Note: the PDK is modified. The flow below ran on ASAP7 with modified .lib files, in which the cells' delays, pin capacitances and power were randomly rescaled. The results are therefore not those of the original ASAP7. The other PDK files (.lef, .gds, wire RC) are unchanged.

[src/rtl/proc_pkg.sv]
// Shared definitions for the multicycle processor control unit:
// opcodes, time-step encoding, IR field positions and the control bundle.
package proc_pkg;

   localparam int IR_OP_MSB = 9;
   localparam int IR_OP_LSB = 6;
   localparam int IR_X_MSB  = 5;
   localparam int IR_X_LSB  = 3;
   localparam int IR_Y_MSB  = 2;
   localparam int IR_Y_LSB  = 0;

   localparam logic [3:0] OP_MV   = 4'b0000;
   localparam logic [3:0] OP_MVI  = 4'b0001;
   localparam logic [3:0] OP_ADD  = 4'b0010;
   localparam logic [3:0] OP_SUB  = 4'b0011;
   localparam logic [3:0] OP_MVNZ = 4'b0110;
   localparam logic [3:0] OP_SLT  = 4'b0111;

   typedef enum logic [2:0] {
      T0 = 3'd0,
      T1 = 3'd1,
      T2 = 3'd2,
      T3 = 3'd3
   } tstep_e;

   // Raw per-cycle decode; register indices are resolved by the decoders.
   typedef struct packed {
      logic irin;
      logic rinEn;
      logic routEn;
      logic routY;
      logic ain;
      logic gin;
      logic gout;
      logic dinOut;
      logic sltOut;
      logic addSub;
      logic done;
   } ctrl_t;

   localparam ctrl_t CTRL_IDLE = '0;

   function automatic logic isAluOp(input logic [3:0] op);
      return (op == OP_ADD) || (op == OP_SUB) || (op == OP_SLT);
   endfunction

endpackage

[src/rtl/proc_control_unit_if.sv]
// Bundle between the control unit (master) and the datapath/board (slave):
// IR and flags in, register/ALU/bus controls and status out.
interface proc_control_unit_if #(
   parameter int IR_W     = 10,
   parameter int NUM_REGS = 8,
   parameter int CNT_W    = 16
);

   logic                Run;
   logic [IR_W-1:0]     IR;
   logic                Gnz;
   logic                IRin;
   logic [NUM_REGS-1:0] Rin;
   logic [NUM_REGS-1:0] Rout;
   logic                Ain;
   logic                Gin;
   logic                Gout;
   logic                DINout;
   logic                SltOut;
   logic                AddSub;
   logic                Done;
   logic [2:0]          Tstep;
   logic [CNT_W-1:0]    InstrCount;

   modport master (
      input  Run, IR, Gnz,
      output IRin, Rin, Rout, Ain, Gin, Gout, DINout, SltOut, AddSub,
             Done, Tstep, InstrCount
   );

   modport slave (
      output Run, IR, Gnz,
      input  IRin, Rin, Rout, Ain, Gin, Gout, DINout, SltOut, AddSub,
             Done, Tstep, InstrCount
   );

endinterface

[src/rtl/proc_reg_decoder.sv]
// 3-bit register index to one-hot enable vector; all-zero when not enabled.
module proc_reg_decoder #(
   parameter int NUM_REGS = 8
) (
   input  logic [2:0]          idx_i,
   input  logic                en_i,
   output logic [NUM_REGS-1:0] onehot_o
);

   always_comb begin
      onehot_o = '0;
      if (en_i) begin
         onehot_o[idx_i] = 1'b1;
      end
   end

endmodule

[src/rtl/proc_control_unit.sv]
// Multicycle control FSM: Tstep is the only state; every control is a
// combinational decode of Tstep, IR, Run and Gnz.
module proc_control_unit
   import proc_pkg::*;
#(
   parameter int IR_W     = 10,
   parameter int NUM_REGS = 8,
   parameter int CNT_W    = 16
) (
   input logic                  Clock,
   input logic                  Resetn,
   proc_control_unit_if.master  bus
);

   tstep_e           step_q, step_d;
   logic [CNT_W-1:0] count_q, count_d;

   logic [IR_W-1:0]  irVal;
   logic [3:0]       opcode;
   logic [2:0]       xIdx;
   logic [2:0]       yIdx;
   logic [2:0]       routIdx;
   ctrl_t            ctrlRaw;
   ctrl_t            ctrl;

   assign irVal   = bus.IR;
   assign opcode  = irVal[IR_OP_MSB:IR_OP_LSB];
   assign xIdx    = irVal[IR_X_MSB:IR_X_LSB];
   assign yIdx    = irVal[IR_Y_MSB:IR_Y_LSB];

   always_comb begin
      step_d  = T0;
      ctrlRaw = CTRL_IDLE;
      case (step_q)
         T0: begin
            if (bus.Run) begin
               ctrlRaw.irin = 1'b1;
               step_d       = T1;
            end
         end
         T1: begin
            if (isAluOp(opcode)) begin
               ctrlRaw.routEn = 1'b1;
               ctrlRaw.ain    = 1'b1;
               step_d         = T2;
            end else begin
               ctrlRaw.done = 1'b1;
               case (opcode)
                  OP_MV: begin
                     ctrlRaw.routEn = 1'b1;
                     ctrlRaw.routY  = 1'b1;
                     ctrlRaw.rinEn  = 1'b1;
                  end
                  OP_MVI: begin
                     ctrlRaw.dinOut = 1'b1;
                     ctrlRaw.rinEn  = 1'b1;
                  end
                  OP_MVNZ: begin
                     ctrlRaw.routEn = bus.Gnz;
                     ctrlRaw.routY  = 1'b1;
                     ctrlRaw.rinEn  = bus.Gnz;
                  end
                  default: ;
               endcase
            end
         end
         T2: begin
            ctrlRaw.routEn = 1'b1;
            ctrlRaw.routY  = 1'b1;
            ctrlRaw.gin    = 1'b1;
            ctrlRaw.addSub = (opcode != OP_ADD);
            step_d         = T3;
         end
         T3: begin
            ctrlRaw.rinEn  = 1'b1;
            ctrlRaw.done   = 1'b1;
            ctrlRaw.sltOut = (opcode == OP_SLT);
            ctrlRaw.gout   = (opcode != OP_SLT);
         end
         // Unreachable encodings fall back to T0 with every control low.
         default: ;
      endcase
   end

   // Controls stay low while Resetn is held even if Run is already high.
   always_comb begin
      ctrl    = Resetn ? ctrlRaw : CTRL_IDLE;
      routIdx = ctrl.routY ? yIdx : xIdx;
      count_d = ctrl.done ? count_q + CNT_W'(1) : count_q;
   end

   always_ff @(posedge Clock or negedge Resetn) begin
      if (!Resetn) begin
         step_q  <= T0;
         count_q <= '0;
      end else begin
         step_q  <= step_d;
         count_q <= count_d;
      end
   end

   proc_reg_decoder #(.NUM_REGS(NUM_REGS)) uRinDec (
      .idx_i    (xIdx),
      .en_i     (ctrl.rinEn),
      .onehot_o (bus.Rin)
   );

   proc_reg_decoder #(.NUM_REGS(NUM_REGS)) uRoutDec (
      .idx_i    (routIdx),
      .en_i     (ctrl.routEn),
      .onehot_o (bus.Rout)
   );

   assign bus.IRin       = ctrl.irin;
   assign bus.Ain        = ctrl.ain;
   assign bus.Gin        = ctrl.gin;
   assign bus.Gout       = ctrl.gout;
   assign bus.DINout     = ctrl.dinOut;
   assign bus.SltOut     = ctrl.sltOut;
   assign bus.AddSub     = ctrl.addSub;
   assign bus.Done       = ctrl.done;
   assign bus.Tstep      = step_q;
   assign bus.InstrCount = count_q;

endmodule
[src/flat_wrapper.sv]
// flat-port wrapper written by rule: the top's interface ports become plain ports
module proc_control_unit_flat import proc_pkg::*;
#(
   parameter int IR_W     = 10,
   parameter int NUM_REGS = 8,
   parameter int CNT_W    = 16
)
  (Clock, Resetn, bus_Run, bus_IR, bus_Gnz, bus_IRin, bus_Rin, bus_Rout, bus_Ain, bus_Gin, bus_Gout, bus_DINout, bus_SltOut, bus_AddSub, bus_Done, bus_Tstep, bus_InstrCount);
  proc_control_unit_if #(.IR_W(IR_W), .NUM_REGS(NUM_REGS), .CNT_W(CNT_W)) bus_i ();
  input logic Clock;
  input logic Resetn;
  input wire logic [$bits(bus_i.Run)-1:0] bus_Run;
  input wire logic [$bits(bus_i.IR)-1:0] bus_IR;
  input wire logic [$bits(bus_i.Gnz)-1:0] bus_Gnz;
  output wire logic [$bits(bus_i.IRin)-1:0] bus_IRin;
  output wire logic [$bits(bus_i.Rin)-1:0] bus_Rin;
  output wire logic [$bits(bus_i.Rout)-1:0] bus_Rout;
  output wire logic [$bits(bus_i.Ain)-1:0] bus_Ain;
  output wire logic [$bits(bus_i.Gin)-1:0] bus_Gin;
  output wire logic [$bits(bus_i.Gout)-1:0] bus_Gout;
  output wire logic [$bits(bus_i.DINout)-1:0] bus_DINout;
  output wire logic [$bits(bus_i.SltOut)-1:0] bus_SltOut;
  output wire logic [$bits(bus_i.AddSub)-1:0] bus_AddSub;
  output wire logic [$bits(bus_i.Done)-1:0] bus_Done;
  output wire logic [$bits(bus_i.Tstep)-1:0] bus_Tstep;
  output wire logic [$bits(bus_i.InstrCount)-1:0] bus_InstrCount;
  assign bus_i.Run = bus_Run;
  assign bus_i.IR = bus_IR;
  assign bus_i.Gnz = bus_Gnz;
  assign bus_IRin = bus_i.IRin;
  assign bus_Rin = bus_i.Rin;
  assign bus_Rout = bus_i.Rout;
  assign bus_Ain = bus_i.Ain;
  assign bus_Gin = bus_i.Gin;
  assign bus_Gout = bus_i.Gout;
  assign bus_DINout = bus_i.DINout;
  assign bus_SltOut = bus_i.SltOut;
  assign bus_AddSub = bus_i.AddSub;
  assign bus_Done = bus_i.Done;
  assign bus_Tstep = bus_i.Tstep;
  assign bus_InstrCount = bus_i.InstrCount;
  proc_control_unit #(.IR_W(IR_W), .NUM_REGS(NUM_REGS), .CNT_W(CNT_W)) u_core (.Clock(Clock), .Resetn(Resetn), .bus(bus_i));
endmodule
[config.mk]
export PLATFORM = asap7
export DESIGN_NAME = proc_control_unit_flat
export DESIGN_NICKNAME = d
export VERILOG_FILES = /design/src/rtl/proc_pkg.sv /design/src/rtl/proc_control_unit_if.sv /design/src/rtl/proc_reg_decoder.sv /design/src/rtl/proc_control_unit.sv /design/src/flat_wrapper.sv
export SDC_FILE = /design/constraint.sdc
export NUM_CORES = 1
export LEC_CHECK = 0
export BUFFER_PORTS_ARGS = -buffer_cell BUFx4_ASAP7_75t_R
export CAP_MARGIN = 20
export CORE_UTILIZATION = 52
export CORNER = WC
export CTS_BUF_LIST = BUFx8_ASAP7_75t_R
export CTS_CLUSTER_DIAMETER = 50
export DETAILED_ROUTE_END_ITERATION = 10
export GPL_ROUTABILITY_DRIVEN = 0
export PLACE_DENSITY = 0.83
export REMOVE_ABC_BUFFERS = 1
export SYNTH_ARGS = -nofsm -noshare
export SYNTH_HDL_FRONTEND = slang
export SYNTH_SLANG_ARGS = --single-unit
export WC_NLDM_LIB_FILES = /design/modified/asap7sc7p5t_AO_RVT_SS_nldm_211120.lib /design/modified/asap7sc7p5t_INVBUF_RVT_SS_nldm_220122.lib /design/modified/asap7sc7p5t_OA_RVT_SS_nldm_211120.lib /design/modified/asap7sc7p5t_SIMPLE_RVT_SS_nldm_211120.lib /design/modified/asap7sc7p5t_SEQ_RVT_SS_nldm_220123.lib
[constraint.sdc]
# times in ps, capacitances in fF
create_clock -name Clock -period 640 [get_ports Clock]
set_input_delay 128 -clock Clock [delete_from_list [all_inputs] [get_ports Clock]]
set_output_delay 128 -clock Clock [all_outputs]
set_load 5 [all_outputs]
[asap7_excerpts/config.mk]
# Some lines of asap7/config.mk
# A value set with ?= is a default, which the design's own settings replace.
export DONT_USE_CELLS          = *x1p*_ASAP7* *xp*_ASAP7*
export DONT_USE_CELLS          += SDF* ICG*
export IO_PLACER_H             ?= M4
export IO_PLACER_V             ?= M5
export MIN_ROUTING_LAYER       ?= M2
export MIN_CLK_ROUTING_LAYER   ?= M4
export MAX_ROUTING_LAYER       ?= M7
[asap7_excerpts/tech.lef]
# Some lines of asap7/lef/asap7_tech_1x_201209.lef
LAYER M1
  TYPE ROUTING ;
  DIRECTION VERTICAL ;
  PITCH 0.036 ;
  WIDTH 0.018 ;
END M1
LAYER M2
  TYPE ROUTING ;
  DIRECTION HORIZONTAL ;
  WIDTH 0.018 ;
  PITCH 0.045 0.036 ;
END M2
LAYER M3
  TYPE ROUTING ;
  DIRECTION VERTICAL ;
  PITCH 0.036 ;
  WIDTH 0.018 ;
END M3
LAYER M4
  TYPE ROUTING ;
  DIRECTION HORIZONTAL ;
  PITCH 0.048 ;
  WIDTH 0.024 ;
END M4
LAYER M5
  TYPE ROUTING ;
  DIRECTION VERTICAL ;
  PITCH 0.048 ;
  WIDTH 0.024 ;
END M5
LAYER M6
  TYPE ROUTING ;
  DIRECTION HORIZONTAL ;
  PITCH 0.064 ;
  WIDTH 0.032 ;
END M6
LAYER M7
  TYPE ROUTING ;
  DIRECTION VERTICAL ;
  PITCH 0.064 ;
  WIDTH 0.032 ;
  TYPE ROUTING ;
  DIRECTION VERTICAL ;
END M7
# Some lines of asap7/lef/asap7sc7p5t_28_R_1x_220121a.lef
SITE asap7sc7p5t
  CLASS CORE ;
  SIZE 0.054 BY 0.270 ;
END asap7sc7p5t
[asap7_excerpts/setRC.tcl]
# Some lines of asap7/setRC.tcl
# Resistance in kohm and capacitance in fF, per um of wire. Final timing uses extracted values instead.
set_layer_rc -layer M2 -resistance 4.62311E-02 -capacitance 1.84542E-01
set_layer_rc -layer M3 -resistance 3.63251E-02 -capacitance 1.53955E-01
set_layer_rc -layer M4 -resistance 2.03083E-02 -capacitance 1.89434E-01
set_layer_rc -layer M5 -resistance 1.93005E-02 -capacitance 1.71593E-01
set_layer_rc -layer M6 -resistance 1.18619E-02 -capacitance 1.76146E-01
set_layer_rc -layer M7 -resistance 1.25311E-02 -capacitance 1.47030E-01
set_wire_rc -signal -resistance 3.23151E-02 -capacitance 1.73323E-01
set_wire_rc -clock -resistance 5.13971E-02 -capacitance 1.44549E-01
[asap7_excerpts/modified/cells.lib]
/* Modified .lib (not the original ASAP7 values) */
/* Excerpt of the modified library that the flow read. Cells: for some kinds of gate, the type with
   the most instances after synthesis (run 1). It also covers part of the worst setup path after
   layout (run 1). Some of that path's arcs have their delay table, with only the index points near
   the path's slews and loads. Where several tables fit an arc's edges, the slowest sets its delay;
   tables that set no delay on this path are left out. The other tables are samples, cut to their
   first index points. Units and nominal conditions, the same in each file, are given once.
   Everything else is left out. */
/* /design/modified/asap7sc7p5t_AO_RVT_SS_nldm_211120.lib (modified) */
library (asap7sc7p5t_AO_RVT_SS_nldm_211120) {
  delay_model : table_lookup;
  capacitive_load_unit (1,ff);
  leakage_power_unit : "1pW";
  time_unit : "1ps";
  voltage_unit : "1V";
  nom_voltage : 0.63;
  lu_table_template (delay_template_7x7_x1) {
    variable_1 : input_net_transition;
    variable_2 : total_output_net_capacitance;
  }
  cell (AO21x1_ASAP7_75t_R) {
    area : 0.08748;
    leakage_power () {
      value : 1467.92;
    }
    pin (Y) {
      direction : output;
      function : "(A1 * A2) + (B)";
      timing () {
        related_pin : "A1";
        timing_sense : positive_unate;
        timing_type : combinational;
        cell_rise (delay_template_7x7_x1) {
          index_1 ("5, 10, 20");
          index_2 ("0.72, 1.44, 2.88");
          values ( \
            "21.3414, 25.8828, 34.2496", \
            "22.4336, 26.9776, 35.3432", \
            "24.5458, 29.0602, 37.4286" \
          );
        }
      }
    }
    pin (A1) {
      direction : input;
      capacitance : 0.571102;
    }
    pin (A2) {
      direction : input;
      capacitance : 0.58636;
    }
    pin (B) {
      direction : input;
      capacitance : 0.587347;
    }
  }
}
/* /design/modified/asap7sc7p5t_INVBUF_RVT_SS_nldm_220122.lib (modified) */
library (asap7sc7p5t_INVBUF_RVT_SS_nldm_211120) {
  lu_table_template (delay_template_7x7_x1) {
    variable_1 : input_net_transition;
    variable_2 : total_output_net_capacitance;
  }
  cell (BUFx2_ASAP7_75t_R) {
    area : 0.0729;
    leakage_power () {
      value : 2187.64;
    }
    pin (Y) {
      direction : output;
      function : "A";
    }
    pin (A) {
      direction : input;
      capacitance : 0.471045;
    }
  }
  cell (BUFx3_ASAP7_75t_R) {
    area : 0.08748;
    pin (Y) {
      direction : output;
      function : "A";
      timing () {
        related_pin : "A";
        timing_sense : positive_unate;
        timing_type : combinational;
        cell_fall (delay_template_7x7_x1) {
          index_1 ("20, 40, 80");
          index_2 ("1.44, 2.88");
          values ( \
            "35.502, 39.502", \
            "43.7063, 47.6759", \
            "56.208, 60.5583" \
          );
        }
      }
    }
    pin (A) {
      direction : input;
      capacitance : 0.546568;
    }
  }
  cell (INVx1_ASAP7_75t_R) {
    area : 0.04374;
    leakage_power () {
      value : 1004.16;
    }
    pin (Y) {
      direction : output;
      function : "!A";
      timing () {
        related_pin : "A";
        timing_sense : negative_unate;
        timing_type : combinational;
        cell_rise (delay_template_7x7_x1) {
          index_1 ("5, 10, 20");
          index_2 ("0.72, 1.44, 2.88");
          values ( \
            "10.0354, 14.7695, 24.1175", \
            "11.8226, 16.5894, 25.948", \
            "15.3621, 20.2291, 29.6088" \
          );
        }
      }
    }
    pin (A) {
      direction : input;
      capacitance : 0.630855;
    }
  }
}
/* /design/modified/asap7sc7p5t_OA_RVT_SS_nldm_211120.lib (modified) */
library (asap7sc7p5t_OA_RVT_SS_nldm_211120) {
  lu_table_template (delay_template_7x7_x1) {
    variable_1 : input_net_transition;
    variable_2 : total_output_net_capacitance;
  }
  cell (OA211x2_ASAP7_75t_R) {
    area : 0.11664;
    leakage_power () {
      value : 2424.3;
    }
    pin (Y) {
      direction : output;
      function : "(A1 * B * C) + (A2 * B * C)";
      timing () {
        related_pin : "B";
        timing_sense : positive_unate;
        timing_type : combinational;
        when : "(A1 * !A2 * C)";
        cell_fall (delay_template_7x7_x1) {
          index_1 ("20, 40");
          index_2 ("2.88, 5.76");
          values ( \
            "77.1936, 89.4067", \
            "85.7291, 97.9092" \
          );
        }
      }
    }
    pin (A1) {
      direction : input;
      capacitance : 0.50682;
    }
    pin (A2) {
      direction : input;
      capacitance : 0.539171;
    }
    pin (B) {
      direction : input;
      capacitance : 0.408735;
    }
    pin (C) {
      direction : input;
      capacitance : 0.420175;
    }
  }
}
/* /design/modified/asap7sc7p5t_SIMPLE_RVT_SS_nldm_211120.lib (modified) */
library (asap7sc7p5t_SIMPLE_RVT_SS_nldm_211120) {
  lu_table_template (delay_template_7x7_x1) {
    variable_1 : input_net_transition;
    variable_2 : total_output_net_capacitance;
  }
  power_lut_template (power_template_7x7_x1) {
    variable_1 : input_transition_time;
    variable_2 : total_output_net_capacitance;
  }
  cell (AND2x4_ASAP7_75t_R) {
    area : 0.1458;
    pin (Y) {
      direction : output;
      function : "(A * B)";
      timing () {
        related_pin : "B";
        timing_sense : positive_unate;
        timing_type : combinational;
        cell_fall (delay_template_7x7_x1) {
          index_1 ("10, 20");
          index_2 ("2.88, 5.76");
          values ( \
            "25.3615, 29.4421", \
            "28.5291, 32.5964" \
          );
        }
      }
    }
    pin (A) {
      direction : input;
      capacitance : 0.981397;
    }
    pin (B) {
      direction : input;
      capacitance : 0.942319;
    }
  }
  cell (AND3x1_ASAP7_75t_R) {
    area : 0.08748;
    leakage_power () {
      value : 1206.24;
    }
    pin (Y) {
      direction : output;
      function : "(A * B * C)";
      internal_power () {
        related_pin : "C";
        rise_power (power_template_7x7_x1) {
          index_1 ("5, 10");
          index_2 ("0.72, 1.44, 2.88");
          values ( \
            "0.100156, 0.103878, 0.107705", \
            "0.0977658, 0.101405, 0.105228" \
          );
        }
      }
    }
    pin (A) {
      direction : input;
      capacitance : 0.565128;
    }
    pin (B) {
      direction : input;
      capacitance : 0.526467;
    }
    pin (C) {
      direction : input;
      capacitance : 0.525653;
    }
  }
  cell (NAND2x1_ASAP7_75t_R) {
    area : 0.08748;
    leakage_power () {
      value : 1305.47;
    }
    pin (Y) {
      direction : output;
      function : "(!A) + (!B)";
      timing () {
        related_pin : "A";
        timing_sense : negative_unate;
        timing_type : combinational;
        cell_rise (delay_template_7x7_x1) {
          index_1 ("5, 10, 20");
          index_2 ("0.72, 1.44, 2.88");
          values ( \
            "15.851, 20.8772, 30.7176", \
            "17.5921, 22.6614, 32.5428", \
            "21.3383, 26.3768, 36.2585" \
          );
        }
      }
    }
    pin (A) {
      direction : input;
      capacitance : 1.03589;
    }
    pin (B) {
      direction : input;
      capacitance : 1.03538;
    }
  }
  cell (NOR2x1_ASAP7_75t_R) {
    area : 0.08748;
    leakage_power () {
      value : 1163.18;
    }
    pin (Y) {
      direction : output;
      function : "(!A * !B)";
      timing () {
        related_pin : "A";
        timing_sense : negative_unate;
        timing_type : combinational;
        cell_rise (delay_template_7x7_x1) {
          index_1 ("5, 10, 20");
          index_2 ("0.72, 1.44");
          values ( \
            "18.407, 24.5451", \
            "20.5614, 26.745", \
            "24.2909, 30.5208" \
          );
        }
      }
    }
    pin (A) {
      direction : input;
      capacitance : 1.06243;
    }
    pin (B) {
      direction : input;
      capacitance : 1.07989;
    }
  }
  cell (OR3x1_ASAP7_75t_R) {
    area : 0.08748;
    leakage_power () {
      value : 1550.24;
    }
    pin (Y) {
      direction : output;
      function : "(A) + (B) + (C)";
    }
    pin (A) {
      direction : input;
      capacitance : 0.527212;
    }
    pin (B) {
      direction : input;
      capacitance : 0.490467;
    }
    pin (C) {
      direction : input;
      capacitance : 0.490967;
    }
  }
  cell (OR4x1_ASAP7_75t_R) {
    area : 0.10206;
    pin (Y) {
      direction : output;
      function : "(A) + (B) + (C) + (D)";
      timing () {
        related_pin : "A";
        timing_sense : positive_unate;
        timing_type : combinational;
        cell_fall (delay_template_7x7_x1) {
          index_1 ("10, 20, 40");
          index_2 ("0.72, 1.44");
          values ( \
            "78.5224, 88.3216", \
            "81.1729, 90.9442", \
            "88.7203, 98.476" \
          );
        }
      }
    }
    pin (A) {
      direction : input;
      capacitance : 0.531828;
    }
    pin (B) {
      direction : input;
      capacitance : 0.489485;
    }
    pin (C) {
      direction : input;
      capacitance : 0.485619;
    }
    pin (D) {
      direction : input;
      capacitance : 0.503948;
    }
  }
  cell (TIEHIx1_ASAP7_75t_R) {
    area : 0.04374;
    leakage_power () {
      value : 1.70407;
    }
    pin (H) {
      direction : output;
      function : "1";
    }
  }
  cell (XNOR2x2_ASAP7_75t_R) {
    area : 0.16038;
    leakage_power () {
      value : 4591.94;
    }
    pin (Y) {
      direction : output;
      function : "(A * B) + (!A * !B)";
      timing () {
        related_pin : "A";
        timing_sense : positive_unate;
        timing_type : combinational;
        when : "B";
        cell_rise (delay_template_7x7_x1) {
          index_1 ("5, 10");
          index_2 ("1.44, 2.88, 5.76");
          values ( \
            "33.5149, 39.7001, 50.3871", \
            "34.9058, 41.0932, 51.7812" \
          );
        }
      }
      internal_power () {
        related_pin : "B";
        when : "!A";
        rise_power (power_template_7x7_x1) {
          index_1 ("5, 10");
          index_2 ("1.44, 2.88");
          values ( \
            "0.58829, 0.596683", \
            "0.582907, 0.591124" \
          );
        }
      }
    }
    pin (A) {
      direction : input;
      capacitance : 1.13676;
    }
    pin (B) {
      direction : input;
      capacitance : 1.08208;
    }
  }
}
/* /design/modified/asap7sc7p5t_SEQ_RVT_SS_nldm_220123.lib (modified) */
library (asap7sc7p5t_SEQ_RVT_SS_nldm_220123) {
  lu_table_template (delay_template_7x7) {
    variable_1 : input_net_transition;
    variable_2 : total_output_net_capacitance;
  }
  power_lut_template (passive_power_template_7x1) {
    variable_1 : input_transition_time;
  }
  cell (DFFASRHQNx1_ASAP7_75t_R) {
    area : 0.37908;
    leakage_power () {
      value : 5125.62;
    }
    pin (QN) {
      direction : output;
      function : "IQN";
      timing () {
        related_pin : "CLK";
        timing_sense : non_unate;
        timing_type : rising_edge;
        cell_fall (delay_template_7x7) {
          index_1 ("20, 40");
          index_2 ("1.44, 2.88, 5.76");
          values ( \
            "109.514, 125.848, 149.475", \
            "117.454, 133.799, 157.41" \
          );
        }
      }
    }
    pin (CLK) {
      direction : input;
      capacitance : 0.433982;
      internal_power () {
        when : "(!D * !RESETN * !SETN * !QN)";
        rise_power (passive_power_template_7x1) {
          index_1 ("5, 10");
          values ( \
            "0.193164, 0.191733" \
          );
        }
      }
    }
    pin (D) {
      direction : input;
      capacitance : 0.527811;
    }
    pin (RESETN) {
      direction : input;
      capacitance : 0.704025;
    }
    pin (SETN) {
      direction : input;
      capacitance : 1.02641;
    }
    ff (IQN,IQNN) {
      clear : "!SETN";
      clocked_on : "CLK";
      next_state : "!D";
      preset : "!RESETN";
    }
  }
}
# results with the modified .lib
After elaboration in Yosys (flattened, before gate mapping)
Cells that the tools add are included.
{"block": "classes", "add_sub_neg": 1, "multipliers": 0, "div": 0, "magnitude_cmp": 4, "eq_ne": 10, "n_shift": 0, "muxes": 31, "n_bitwise": 0, "n_reduce_logical": 7}
{"cell": "2-to-1 mux 1 bit", "count": 18}
{"cell": "adder 16 x 1 -> 16 bit (second input constant)", "count": 1}
{"cell": "2-to-1 mux 8 bit", "count": 2}
{"cell": "2-to-1 mux 11 bit", "count": 1}
{"cell": "case mux 3 bit (3 select lines)", "count": 1}
{"cell": "equality test 4 x 2 -> 1 bit (second input constant)", "count": 2}
{"cell": "equality test 4 x 3 -> 1 bit (second input constant)", "count": 2}
{"cell": "< comparator 3 x 4 -> 1 bit (second input constant)", "count": 2}
{"cell": "case mux 2 bit (2 select lines)", "count": 2}
{"cell": "demux 1 bit (select 3 bit)", "count": 2}
{"cell": "equality test 3 x 2 -> 1 bit (second input constant)", "count": 2}
{"cell": ">= comparator 3 x 1 -> 1 bit (second input constant)", "count": 2}
{"cell": "case mux 1 bit (2 select lines)", "count": 3}
{"cell": "equality test 4 x 1 -> 1 bit (second input constant)", "count": 1}
{"cell": "zero test 4 bit", "count": 1}
{"cell": "inequality test 4 x 2 -> 1 bit (second input constant)", "count": 1}
{"cell": "inequality test 4 x 3 -> 1 bit (second input constant)", "count": 1}
{"cell": "equality test 3 x 1 -> 1 bit (second input constant)", "count": 1}
{"cell": "zero test 3 bit", "count": 1}
{"cell": "2-to-1 mux 3 bit", "count": 1}
{"cell": "logical AND 1 bit", "count": 2}
{"cell": "logical OR 1 bit", "count": 2}
{"cell": "2-to-1 mux 2 bit", "count": 1}
{"cell": "OR reduction 2 bit", "count": 1}
{"block": "word_totals", "ff_bits": 19, "latch_bits": 0, "ramBits": 0, "romBits": 0, "inputBits": 14, "memories": 0}

Logic depth before layout (Yosys ltp)
Gate-level depths: netlist (run 1).
{"block": "logic_depth", "word_depth": 12, "mapped_depth": 7, "ltp_nobuf": 5}

Modules after synthesis
From an unflattened synthesis (run 1), not the netlist that was laid out.
{"block": "hier_totals", "hier_cells": 143, "hier_area_um2": 18.648}
{"mod": "proc_control_unit", "instances": 1, "cells_per_inst": 119, "area_each_um2": 16.373, "seq_area_each_um2": 6.823}
{"mod": "proc_reg_decoder", "instances": 2, "cells_per_inst": 12, "area_each_um2": 1.137, "seq_area_each_um2": 0.000}

Worst setup path before layout (run 1)
Ideal clock, no wire load.
{"block": "synth_timing", "kind": "input port to output port", "from": "input port bus_IR[8]", "to": "output port bus_Rout[6]", "arrival_time_ps": 512.7, "slack_ps": -0.7, "path_stages": 7, "path_cell_list": "BUFx2 > INVx1 > OA211x2 > OR4x1 > OA211x2 > BUFx2 > AND3x1"}
{"block": "synth_between", "elab_chain_len": 12}
{"element": "start: declaration", "line_no": "flat_wrapper.sv:13", "source": "input wire logic [$bits(bus_i.IR)-1:0] bus_IR;"}
{"element": "parallel branches: the longest is 4 deep, another holds equality test 4 x 3 -> 1 bit"}
{"element": "case mux 2 bit (2 select lines) *", "line_no": "proc_control_unit.sv:34", "source": "case (step_q)"}
{"element": "2-to-1 mux 11 bit *", "line_no": "proc_control_unit.sv:87", "source": "ctrl = Resetn ? ctrlRaw : CTRL_IDLE;"}
{"element": "2-to-1 mux 3 bit", "line_no": "proc_control_unit.sv:88", "source": "routIdx = ctrl.routY ? yIdx : xIdx;"}
{"element": "< comparator 3 x 4 -> 1 bit (implied by the code) or >= comparator 3 x 1 -> 1 bit (tied branches)", "line_no": "proc_reg_decoder.sv:13", "source": "onehot_o[idx_i] = 1'b1;"}
{"element": "logical AND 1 bit (implied by the code)", "line_no": "proc_reg_decoder.sv:13"}
{"element": "2-to-1 mux 1 bit (implied by the code)", "line_no": "proc_reg_decoder.sv:13"}
{"element": "demux 1 bit (select 3 bit)", "line_no": "proc_reg_decoder.sv:13"}
{"element": "2-to-1 mux 8 bit *", "line_no": "proc_reg_decoder.sv:12", "source": "if (en_i) begin"}
{"element": "end: declaration", "line_no": "flat_wrapper.sv:17", "source": "output wire logic [$bits(bus_i.Rout)-1:0] bus_Rout;"}
Mark *: on every way between the ends.

Worst setup path in the final report (run 1)
{"block": "layout_timing", "from": "register u_core.step_q[0], in the netlist u_core.bus.Tstep[0]", "to": "output port bus_Rout[0]"}
{"block": "layout_between", "elab_chain_len": 9}
{"element": "start: declaration", "line_no": "proc_control_unit.sv:15", "source": "tstep_e step_q, step_d;"}
{"element": "start signal: assignment", "line_no": "proc_control_unit.sv:97", "source": "step_q <= step_d;"}
{"element": "equality test 3 x 2 -> 1 bit or equality test 3 x 1 -> 1 bit (tied branches)", "line_no": "proc_control_unit.sv:34"}
{"element": "case mux 2 bit (2 select lines) *", "line_no": "proc_control_unit.sv:34"}
{"element": "2-to-1 mux 11 bit *", "line_no": "proc_control_unit.sv:87"}
{"element": "2-to-1 mux 3 bit", "line_no": "proc_control_unit.sv:88"}
{"element": "< comparator 3 x 4 -> 1 bit (implied by the code) or >= comparator 3 x 1 -> 1 bit (tied branches)", "line_no": "proc_reg_decoder.sv:13"}
{"element": "logical AND 1 bit (implied by the code)", "line_no": "proc_reg_decoder.sv:13"}
{"element": "2-to-1 mux 1 bit (implied by the code)", "line_no": "proc_reg_decoder.sv:13"}
{"element": "demux 1 bit (select 3 bit)", "line_no": "proc_reg_decoder.sv:13"}
{"element": "2-to-1 mux 8 bit *", "line_no": "proc_reg_decoder.sv:12"}
Every way passes the cells marked *; elsewhere a longest branch is shown, timed or not.

Cells and area after synthesis (run 1), for the excerpt's cell types
{"cell_type": "INVx1", "count": 30, "area_um2": 1.312}
{"cell_type": "DFFASRHQNx1", "count": 18, "area_um2": 6.823}
{"cell_type": "AND3x1", "count": 18, "area_um2": 1.575}
{"cell_type": "XNOR2x2", "count": 12, "area_um2": 1.925}
{"cell_type": "OR3x1", "count": 10, "area_um2": 0.875}
{"cell_type": "OA211x2", "count": 8, "area_um2": 0.933}
{"cell_type": "AO21x1", "count": 7, "area_um2": 0.612}
{"cell_type": "NOR2x1", "count": 7, "area_um2": 0.612}
{"cell_type": "BUFx2", "count": 5, "area_um2": 0.364}
{"cell_type": "OR4x1", "count": 4, "area_um2": 0.408}
{"cell_type": "NAND2x1", "count": 2, "area_um2": 0.175}
{"cell_type": "TIEHIx1", "count": 1, "area_um2": 0.044}
{"cell_type": "types not in the excerpt (14)", "count": 34, "area_um2": 3.689}
{"cell_type": "all cells", "count": 156, "area_um2": 19.348}

Cell delays on the worst setup path of the routed design (run 1)
With extracted wires. A load is pins plus wire; the timer also models wire resistance, so a delay can differ from the table's value at that load.
{"block": "layout_path_start", "kind": "flip-flop to output port", "launch_clock_arrival_ps": 73.9}
{"cell_type": "DFFASRHQNx1", "pins": "CLK->QN", "edges": "rise->fall", "wire_delay_in_ps": 0.0, "in_slew_ps": 24.7, "fanout": 3, "load_fF": 1.86, "cell_delay_ps": 116.1}
{"cell_type": "BUFx3", "pins": "A->Y", "edges": "fall->fall", "wire_delay_in_ps": 0.2, "in_slew_ps": 57.5, "fanout": 3, "load_fF": 2.29, "cell_delay_ps": 51.5}
{"cell_type": "AND2x4", "pins": "B->Y", "edges": "fall->fall", "wire_delay_in_ps": 0.2, "in_slew_ps": 19.9, "fanout": 2, "load_fF": 1.52, "cell_delay_ps": 26.6}
{"cell_type": "OR4x1", "pins": "A->Y", "edges": "fall->fall", "wire_delay_in_ps": 0.2, "in_slew_ps": 10.3, "fanout": 1, "load_fF": 0.46, "cell_delay_ps": 75.0}
{"cell_type": "OA211x2", "pins": "B->Y", "edges": "fall->fall", "wire_delay_in_ps": 0.0, "in_slew_ps": 29.7, "fanout": 8, "load_fF": 5.31, "cell_delay_ps": 91.1}
{"cell_type": "AND3x1", "pins": "C->Y", "edges": "fall->fall", "wire_delay_in_ps": 1.0, "in_slew_ps": 55.2, "fanout": 1, "load_fF": 1.08, "cell_delay_ps": 34.8}
{"cell_type": "BUFx6f", "pins": "A->Y", "edges": "fall->fall", "wire_delay_in_ps": 0.1, "in_slew_ps": 15.1, "fanout": 1, "load_fF": 5.19, "cell_delay_ps": 34.9}
{"block": "layout_path_end", "arrival_time_ps": 506.2, "t_required_ps": 512.0, "slack_ps": 5.8}

# results with the modified .lib
==> impl_metrics.csv, run 1 <==
group,metric,value,unit
floorplanning,dieArea,65.6,um2
sta,fmax,1580,MHz
worst_setup_path,cp-start-kind,"flip-flop",
status,outcome,"finished clean",
floorplanning,core_area,35.9,um2
route,viasPerCell,6.08,
job,cap_viol_max_count,0,
route,wl,455,um
route,dr_wl_m4,41,um
layout,fin_util,81.3,%
route,post_drt_wl_per_cell,1.59,um
worst_setup_path,crit_arrival,506,ps
placement,preCtsSetupSlack,-24.2,ps
route,drtIter0Drc,12,
placement,placed_cells,278,
global_route,gr-total-overflow,0,
clock_tree,tritoncts,"done",
worst_setup_path,cp.required,512,ps
pwr,ir_worst_vdd,0.00146,V
global_route,grt_usage,8.67,%
layout,final_common_cell,"BUFx4",
sta,rsz0062_at_grt,"true",
clock_tree,cts_hold_buf,0,
clock_tree,cts_max_path_buffers,2,
floorplanning,start_util,53.9,%
sta,holdWs,102,ps
sta,finalMaxSlewViolations,0,
layout,syn2layout_area_growth,50.9,%
route,route.detailed.drc,0,
sta,period_needed,634,ps
layout,diodes,0,
sta,fin_crit_sh,99.1,%
sta,finClkSkew,2.41,ps
yosys,ys_types,26,
yosys,netlist_area,19.3,um2
layout,nFillCells,196,
pwr,p_leak,0.512,uW
route,vias,1746,
floorplanning,die_w,8.10,um
clock_tree,cts_made_buffers,3,
floorplanning,die_h,8.10,um
route,dr.pass1.iters,2,
pwr,p_per_area,3960,nW/um2
route,wl_m2,134,um
floorplanning,pin_count,57,
placement,dp_hpwl,387,um
global_route,grt_pass1_wl,733,um
yosys,yosys_warnings,1,
layout,final_cells,287,
clock_tree,htreeDepth,1,
clock_tree,clkLatencyLatePin,74,ps
layout,layout.nets,258,
worst_setup_path,endpoint_kind,"output port",
sta,setup_viol,0,
worst_setup_path,crit_fanout,8,
clock_tree,path_clk_slew,25,ps
layout,drive_above_1_share,48.6,%
global_route,grt_max_degree,24,
yosys,ys.flop_type,"DFFASRHQNx1",
floorplanning,rows,22,
pwr,power,116,uW
sta,relSlewSlack,62.1,%
sta,layout_setup_ws,5.84,ps
yosys,ys_seq_area_share,35.3,%
placement,portBuffers,55,
yosys,ys_ff_latch,18,
clock_tree,cts-root-buf,"BUFx8",
yosys,syn_avg_cell_area,0.124,um2
clock_tree,clock-sinks,18,
yosys,ys_async_sr_fraction,100,%
route,ant_nets,0,
global_route,grt_pass1_vias,1671,
sta,hold_viol_final,0,
sta,worst_pin_slew,121,ps
yosys,synthCells,156,
hold_path,hold_path_class,"in2async",
layout,final_cell_mix,"44 x BUFx4, 28 x INVx1, 18 x AND3x1, 18 x DFFASRHQNx1, 18 x TIEHIx1",
worst_setup_path,worst-setup-path-type,"reg2out",
route,wl_m3,254,um
==> sequential cells by signal, indices dropped and copies added, names as in the netlist <==
signal	count
u_core.bus.InstrCount	16
u_core.bus.Tstep	2
==> what timing repair did <==
item / in CTS / in global routing
pin swaps: 13 / 5
endpoints found under the setup margin: 9 / 9
setup buffers: 5 / 0
gates resized for setup: 20 / 4
==> metrics by stage <==
| step | area [um2] | TNS (ps) |
|---|---|---|
| after floorplan | 19.6 | 0 |
| after global placement | 27.5 | -116 |
| after detailed placement | 27.5 | -174 |
| after CTS | 29.1 | 0 |
| after global routing | 29.2 | -57.7 |
| final | 29.2 | 0 |
==> critical path, cell delays in order (launching register included) <==
cell,delay [ps]
DFFASRHQNx1,116
BUFx3,52
AND2x4,27
OR4x1,75
OA211x2,91
AND3x1,35
BUFx6f,35
==> worst paths after layout <==
check | depth (start not counted) | end | start | slack, ps
setup / recovery | 6 | bus_Rout[0] | u_core.bus.Tstep[0] | 6
hold / removal | 2 | u_core.bus.InstrCount[11] | Resetn | 102
setup reg to reg | 5 | u_core.bus.InstrCount[15] | u_core.bus.InstrCount[2] | 45
hold reg to reg | 2 | u_core.bus.InstrCount[10] | u_core.bus.InstrCount[10] | 129
max in group asynchronous | 2 | u_core.bus.InstrCount[1] | Resetn | 503
min in group Clock | 2 | u_core.bus.Tstep[0] | bus_Run | 112
==> layout make-up <==
cell class	instances	area [um2]	area share, %
well taps	44	1.28	4.40
repair buffers	72	7.52	25.8
flip-flops and latches	18	6.82	23.4
tie cells	19	0.831	2.85
inverters	31	1.40	4.80
clock buffers	4	0.700	2.40
multi-input cells	99	10.6	36.4
==> Yosys cell counts (2+ instances only) <==
cell type | number | area share, %
NOR2x1 | 7 | 3.2
OR5x1 | 3 | 1.8
OR4x1 | 4 | 2.1
OAI21x1 | 4 | 2.4
AO21x1 | 7 | 3.2
INVx1 | 30 | 6.8
OA21x2 | 2 | 1.1
OR4x2 | 3 | 1.8
DFFASRHQNx1 | 18 | 35
NAND2x1 | 2 | 0.90
AND3x1 | 18 | 8.1
XNOR2x2 | 12 | 9.9
BUFx2 | 5 | 1.9
OR3x1 | 10 | 4.5
OA211x2 | 8 | 4.8
AND4x1 | 3 | 1.6
AND2x2 | 11 | 5.0
==> metal layers <==
metal | GRT usage (%) | part of all wire (%) | vias to the layer above
M1 | - | - | 673
M2 | 15.6 | 29 | 922
M3 | 20.2 | 56 | 113
M4 | 2.68 | 9.0 | 38
M5 | 3.47 | 5.3 | 0
M6 | 0 | 0 | 0
M7 | 0 | 0 | -
==> where the power goes <==
group          total (uW)  leakage, uW  internal [uW]  switching [uW]
combinational        62.1        0.445           30.2            31.4
clock                24.9       0.0153           16.5            8.32
sequential           28.7       0.0525           25.1            3.55
total                 116        0.512           71.8            43.2
==> cells by family (layout without fill, tap and decap cells) <==
| group | count (synthesis) | in the layout | share of synthesized area [%] |
|---|---|---|---|
| xor+xnor | 14 | 14 | 11.7 |
| other cells | 2 | 19 | 0.452 |
| compound gates | 23 | 23 | 13.3 |
| flops | 18 | 18 | 35.3 |
| simple gates | 62 | 62 | 29.6 |
| buf+inv | 37 | 107 | 9.72 |
No activity file was read; power rests on OpenSTA's default activity.
==> inputs of run 2 (changes only) <==
--- a/config.mk
+++ b/config.mk
@@ -7,13 +7,13 @@
 export LEC_CHECK = 0
 export BUFFER_PORTS_ARGS = -buffer_cell BUFx4_ASAP7_75t_R
 export CAP_MARGIN = 20
-export CORE_UTILIZATION = 52
+export CORE_UTILIZATION = 55
 export CORNER = WC
-export CTS_BUF_LIST = BUFx8_ASAP7_75t_R
+export CTS_BUF_LIST = BUFx4_ASAP7_75t_R
 export CTS_CLUSTER_DIAMETER = 50
 export DETAILED_ROUTE_END_ITERATION = 10
 export GPL_ROUTABILITY_DRIVEN = 0
-export PLACE_DENSITY = 0.83
+export PLACE_DENSITY = 0.87
 export REMOVE_ABC_BUFFERS = 1
 export SYNTH_ARGS = -nofsm -noshare
 export SYNTH_HDL_FRONTEND = slang
==> constraint.sdc (replaced) <==
# times in ps, capacitances in fF
create_clock -name Clock -period 810 [get_ports Clock]
set_input_delay 162 -clock Clock [delete_from_list [all_inputs] [get_ports Clock]]
set_output_delay 162 -clock Clock [all_outputs]
set_load 5 [all_outputs]
# results with the modified .lib
==> run 2 against run 1 <==
  * Critical path depth did not move
  * Non-clock buffer count shrank 16
  * Sequential share of layout area increased by 2.0 points
  * Sequential power decreased by 15%
  * Clock-buffer cell count decreased by 1
  * Critical endpoint is now bus_Rout[5]
==> impl_metrics.csv, run 2 (synthesis gave the netlist of run 1 again) <==
group,metric,value,unit
status,outcome,"finished clean",
global_route,grt_pass1_wl,659,um
route,post_drt_wl_per_cell,1.46,um
pwr,switching_share,41.7,%
worst_setup_path,rr_endpoint,"u_core.bus.InstrCount[15]",
global_route,grt_pass1_vias,1531,
clock_tree,cts-root-buf,"BUFx4",
route,ant_nets,0,
layout,final_cells,269,
pwr,p_leak,0.438,uW
pwr,p_comb_share,53.3,%
worst_setup_path,critPathMaxStageDelay,137,ps
pwr,p_switching,32.2,uW
sta,setup_viol,0,
worst_setup_path,slowest_stage,"DFFASRHQNx1",
layout,finalInstanceArea,26.9,um2
floorplanning,core_area,33.4,um2
route,drtIter0Drc,30,
clock_tree,clkLatencyLatePin,87,ps
worst_setup_path,crit_fanout,7,
layout,drive_above_1_share,43.6,%
floorplanning,die_h,7.93,um
layout,multi_input_area,10.6,um2
floorplanning,dieArea,62.9,um2
pwr,ir_worst_vdd,0.00291,V
clock_tree,cts_made_buffers,3,
route,viasPerCell,6.06,
route,wl,393,um
clock_tree,htreeDepth,1,
clock_tree,cts_hold_buf,0,
clock_tree,cts_resized,0,
floorplanning,start_util,58.0,%
placement,dp_hpwl,329,um
clock_tree,cts_max_path_buffers,2,
sta,worst_pin_slew,118,ps
sta,finalMaxSlewViolations,0,
worst_setup_path,path_cells,"INVx1, OR3x2, OAI21x1, AO21x1, AND3x1, BUFx4",
worst_setup_path,worst-setup-path-type,"reg2out",
sta,hold_viol_final,0,
floorplanning,rows,21,
layout,syn2layout_area_growth,38.9,%
worst_setup_path,cp-start-kind,"flip-flop",
route,dr.pass1.iters,3,
pwr,p_per_area,2870,nW/um2
global_route,grt_max_degree,24,
clock_tree,clock-sinks,18,
worst_setup_path,crit_arrival,616,ps
sta,rsz0062_at_grt,"false",
worst_setup_path,reg2regPathDepth,5,
layout,seq_area,6.82,um2
placement,placed_cells,265,
layout,final_cell_mix,"58 x BUFx4, 31 x INVx1, 18 x AND3x1, 18 x DFFASRHQNx1, 18 x TIEHIx1",
pwr,p_int,44.6,uW
sta,finClkSkew,4.72,ps
pwr,power_frac_seq,31.6,%
worst_setup_path,reg2reg_from,"u_core.bus.InstrCount[1]",
worst_setup_path,endpoint_kind,"output port",
worst_setup_path,rrSetupSlack,201,ps
pwr,clockPowerShare,15.1,%
layout,final_common_cell,"BUFx4",
clock_tree,tritoncts,"done",
job,cap_viol_max_count,0,
sta,fmax,1290,MHz
clock_tree,path_clk_slew,37,ps
placement,placed_area,26.5,um2
placement,portBuffers,55,
layout,layout.nets,242,
sta,period_needed,778,ps
sta,tns,0,ps
route,vias,1631,
floorplanning,die_w,7.93,um
clock_tree,postCtsSetupBuffers,0,
global_route,gr-total-overflow,0,
route,route.detailed.drc,0,
layout,diodes,0,
floorplanning,pin_count,57,
sta,fin_crit_sh,96.0,%
sta,relSlewSlack,63.0,%
layout,largest_reg_flops,16,
hold_path,hold_path_class,"in2async",
worst_setup_path,cp.required,648,ps
global_route,grt_usage,8.30,%
layout,nFillCells,181,
sta,holdWs,118,ps
-- run 2: how the worst max path moves through the flow --
stage	startpoint	slack [ps]	cells past startpoint	to
final	u_core.bus.Tstep[1]	32	6	bus_Rout[5]
after global routing	u_core.bus.Tstep[1]	8	6	bus_Rout[5]
after CTS	u_core.bus.Tstep[1]	19	6	bus_Rout[5]
after detailed placement	bus_IR[8]	70	7	bus_Rout[7]
after global placement	bus_IR[9]	76	7	bus_Rout[6]
after floorplan	u_core.bus.Tstep[1]	145	5	bus_Rout[1]
-- run 2: through the flow --
| step | util, % | total power, uW | worst slack (ps) |
|---|---|---|---|
| 2_1_floorplan | - | 52.8 | 145 |
| 3_3_place_gp | 79.4 | 65.2 | 75.6 |
| 3_5_place_dp | 79.4 | 66.0 | 70.0 |
| 4_1_cts | 80.5 | 77.5 | 18.6 |
| 5_1_grt | 80.5 | 79.7 | 7.51 |
| 6_report | 80.5 | 77.2 | 32.5 |
-- run 2: metal layers --
metal / GRT usage, % / up-vias / wire length (um)
M1: - / 641 / -
M2: 17.3 / 851 / 132
M3: 16.9 / 98 / 198
M4: 3.03 / 41 / 33
M5: 3.50 / 0 / 29
M6: 0 / 0 / 0
M7: 0 / - / 0
-- run 2: area by class of cell --
| type | count | share of cell area, % |
|---|---|---|
| clock inverter | 1 | 0.163 |
| tap | 42 | 4.56 |
| clock buffer | 3 | 1.14 |
| tie | 19 | 3.09 |
| multi-input combinational | 99 | 39.3 |
| timing repair buffer | 56 | 21.2 |
| inverter | 31 | 5.10 |
| sequential | 18 | 25.4 |
-- run 2: power groups by stage --
| stage | Combinational (uW) | Clock, uW | Sequential [uW] |
|---|---|---|---|
| 3_3_place_gp | 40.6 | 0 | 24.6 |
| 4_1_cts | 41.3 | 11.8 | 24.4 |
| 6_report | 41.2 | 11.6 | 24.4 |
| 2_1_floorplan | 28.6 | 0 | 24.2 |
| 5_1_grt | 42.7 | 12.2 | 24.8 |
| 3_5_place_dp | 41.2 | 0 | 24.8 |
-- run 2: critical path: cells and delay by family (launching register included) --
family	cells	cell delay, ps
AOI/OAI and AO/OA	2	119
DFF	1	137
and+or+nand+nor	2	162
buffers and inverters	2	109
==> inputs of run 3 (changes only) <==
--- a/config.mk
+++ b/config.mk
@@ -13,9 +13,12 @@
 export CTS_CLUSTER_DIAMETER = 50
 export DETAILED_ROUTE_END_ITERATION = 10
 export GPL_ROUTABILITY_DRIVEN = 0
-export PLACE_DENSITY = 0.87
+export PLACE_DENSITY = 0.95
 export REMOVE_ABC_BUFFERS = 1
 export SYNTH_ARGS = -nofsm -noshare
 export SYNTH_HDL_FRONTEND = slang
+export SYNTH_HIERARCHICAL = 1
+export SYNTH_MINIMUM_KEEP_SIZE = 0
 export SYNTH_SLANG_ARGS = --single-unit
+export TNS_END_PERCENT = 100
 export WC_NLDM_LIB_FILES = /design/modified/asap7sc7p5t_AO_RVT_SS_nldm_211120.lib /design/modified/asap7sc7p5t_INVBUF_RVT_SS_nldm_220122.lib /design/modified/asap7sc7p5t_OA_RVT_SS_nldm_211120.lib /design/modified/asap7sc7p5t_SIMPLE_RVT_SS_nldm_211120.lib /design/modified/asap7sc7p5t_SEQ_RVT_SS_nldm_220123.lib
# results with the modified .lib
==> run 3 against run 2 <==
  * Power is 8.8% higher
  * Global-route usage is 0.73 points higher
  * Wire length is 7.9% higher
  * Maximum frequency is 0.51% higher
  * Design area is 1.8% lower
  * Critical endpoint is now bus_Rout[1]
  * Worst setup slack better by 3.9 ps
  * Register-to-register slack worse by 35 ps
  * Synthesized cell count is 8.3% lower
  * Critical path depth is 2 higher
==> impl_metrics.csv, run 3 <==
group,metric,value,unit
status,outcome,"finished clean",
placement,placed_cells,255,
sta,hold_viol_final,0,
floorplanning,core_area,32.8,um2
pwr,clockPowerShare,14.0,%
route,vias,1623,
sta,tns,0,ps
worst_setup_path,crit_arrival,612,ps
yosys,netlist_area,18.6,um2
yosys,synth_adder_area_share,0,%
layout,final_cells,259,
global_route,grt_pass1_vias,1607,
worst_setup_path,worst-setup-path-type,"reg2out",
yosys,synth-simple-area-share,32.7,%
pwr,switching_share,42.3,%
worst_setup_path,endpoint_kind,"output port",
sta,fmax,1290,MHz
sta,worst_pin_slew,110,ps
layout,multi_input_area,10.0,um2
clock_tree,cts_made_buffers,3,
clock_tree,postCtsSetupBuffers,0,
floorplanning,rows,21,
yosys,ys_types,31,
layout,final_common_cell,"BUFx4",
floorplanning,start_util,56.9,%
clock_tree,cts-root-buf,"BUFx4",
sta,holdWs,80.6,ps
clock_tree,htreeDepth,1,
yosys,ys_ff_latch,18,
yosys,synth_comb_area_leader,"simple AND/OR/NAND/NOR gates",
yosys,yosys-top-cells-area,"DFFASRHQNx1 37%, XNOR2x2 10%, AND4x2 7.5%",
layout,diodes,0,
layout,layout.nets,232,
route,wl,424,um
yosys,synth_most_common_cell,"INVx1",
sta,rsz0062_at_grt,"false",
route,viasPerCell,6.27,
yosys,ys_async_sr_fraction,100,%
yosys,synth-compound-area-share,9.77,%
placement,portBuffers,55,
layout,nFillCells,163,
yosys,yosys_warnings,35,
clock_tree,path_clk_slew,38,ps
layout,final_cell_mix,"58 x BUFx4, 29 x INVx1, 18 x DFFASRHQNx1, 18 x TIEHIx1",
clock_tree,cts_resized,0,
layout,seq_area,6.82,um2
yosys,yosysTopAreaCellShare,36.6,%
route,route.detailed.drc,0,
layout,largest_reg_flops,16,
worst_setup_path,crit_fanout,7,
sta,relSlewSlack,65.6,%
clock_tree,tritoncts,"done",
yosys,synth_common_cells,"28 x INVx1, 18 x DFFASRHQNx1, 12 x AND4x2, 12 x XNOR2x2, 10 x AND2x2",
global_route,grt_usage,9.03,%
pwr,power_frac_seq,30.9,%
route,post_drt_wl_per_cell,1.64,um
layout,drive_above_1_share,52.5,%
pwr,p_int,48.0,uW
route,drtIter0Drc,37,
worst_setup_path,critPathBufInv,2,
sta,setup_viol,0,
floorplanning,die_h,7.82,um
pwr,ir_worst_vdd,0.00237,V
pwr,p_per_area,3180,nW/um2
sta,fin_crit_sh,95.5,%
worst_setup_path,slowest_stage,"DFFASRHQNx1",
clock_tree,clock-sinks,18,
worst_setup_path,critPathTopFamily,"simple AND/OR/NAND/NOR gates",
pwr,p_comb_share,55.1,%
worst_setup_path,cp.required,648,ps
route,dr.pass1.iters,2,
yosys,synthCells,143,
clock_tree,clkLatencyLatePin,88,ps
yosys,syn_avg_cell_area,0.130,um2
yosys,synth-xor-area-share,11.3,%
global_route,gr-total-overflow,0,
global_route,grt_max_degree,26,
floorplanning,pin_count,57,
worst_setup_path,path_cells,"INVx1, AND5x1, OA21x2, AND2x2, AO21x1, NOR2x1, AND3x2, BUFx4",
floorplanning,dieArea,61.2,um2
worst_setup_path,cp-start-kind,"flip-flop",
route,ant_nets,0,
worst_setup_path,critPathMaxStageDelay,137,ps
hold_path,hold_path_class,"in2async",
pwr,p_leak,0.440,uW
job,cap_viol_max_count,0,
yosys,ys_seq_area_share,36.6,%
clock_tree,cts_max_path_buffers,2,
sta,period_needed,774,ps
yosys,ys.flop_type,"DFFASRHQNx1",
layout,syn2layout_area_growth,41.4,%
yosys,synth_area_leader_cell,"DFFASRHQNx1",
pwr,p_switching,35.5,uW
sta,finClkSkew,5.44,ps
global_route,grt_pass1_wl,700,um
clock_tree,cts_hold_buf,0,
placement,dp_hpwl,356,um
sta,finalMaxSlewViolations,0,
floorplanning,die_w,7.82,um
## run 3: path summary, 6_finish.rpt
| path | start | end | slack (ps) | cells after the start |
|---|---|---|---|---|
| worst max-delay path | u_core/bus.Tstep[0] | bus_Rout[1] | 36 | 8 |
| worst min-delay path | Resetn | u_core/bus.InstrCount[12] | 81 | 1 |
| worst max register to register | u_core/bus.InstrCount[1] | u_core/bus.InstrCount[12] | 166 | 5 |
| worst min register to register | u_core/bus.InstrCount[15] | u_core/bus.InstrCount[15] | 118 | 2 |
| max in group asynchronous | Resetn | u_core/bus.InstrCount[3] | 692 | 1 |
| min in group Clock | u_core/bus.InstrCount[15] | u_core/bus.InstrCount[15] | 118 | 2 |
## run 3: cells by family after synthesis
family | after synthesis
simple gates | 60
buf+inv | 34
flops | 18
compound gates | 16
xor+xnor | 13
other cells | 2
## run 3: worst reg2reg max path, delay by kind of cell (launching register included)
family / cells / stage delay, ps
flops: 1 / 142
simple gates: 3 / 373
xor+xnor: 1 / 52
compound gates: 1 / 50
## run 3: routing by layer
layer	routed length, um	vias up	track usage, %
M1	-	613	-
M4	42	37	3.75
M3	230	123	20.9
M5	29	0	3.75
M7	0	-	0
M6	0	0	0
M2	123	850	15.6
## run 3: through the flow
stage	power [uW]	setup WS, ps	utilization [%]	cell area (um2)
4_1_cts	83.9	42.3	80.5	26.4
2_1_floorplan	57.4	107	-	19.0
3_3_place_gp	71.3	67.9	79.4	26.0
6_report	84.0	36.4	80.5	26.4
3_5_place_dp	72.5	55.5	79.4	26.0
5_1_grt	86.4	17.6	80.5	26.4
## run 3: layout make-up
cell class,count,area share [%]
timing repair buffer,57,21.9
tie,19,3.15
sequential,18,25.9
multi-input combinational,89,38.0
clock inverter,1,0.166
clock buffer,3,1.16
tap,42,4.64
inverter,30,5.09
## run 3: power groups by stage
stage | combinational, uW | sequential [uW] | clock [uW]
finish | 46.3 | 25.9 | 11.8
global route | 47.8 | 26.2 | 12.4
CTS | 46.3 | 25.9 | 11.7
detailed placement | 46.2 | 26.3 | 0
global placement | 45.3 | 26.0 | 0
floorplan | 31.4 | 26.0 | 0
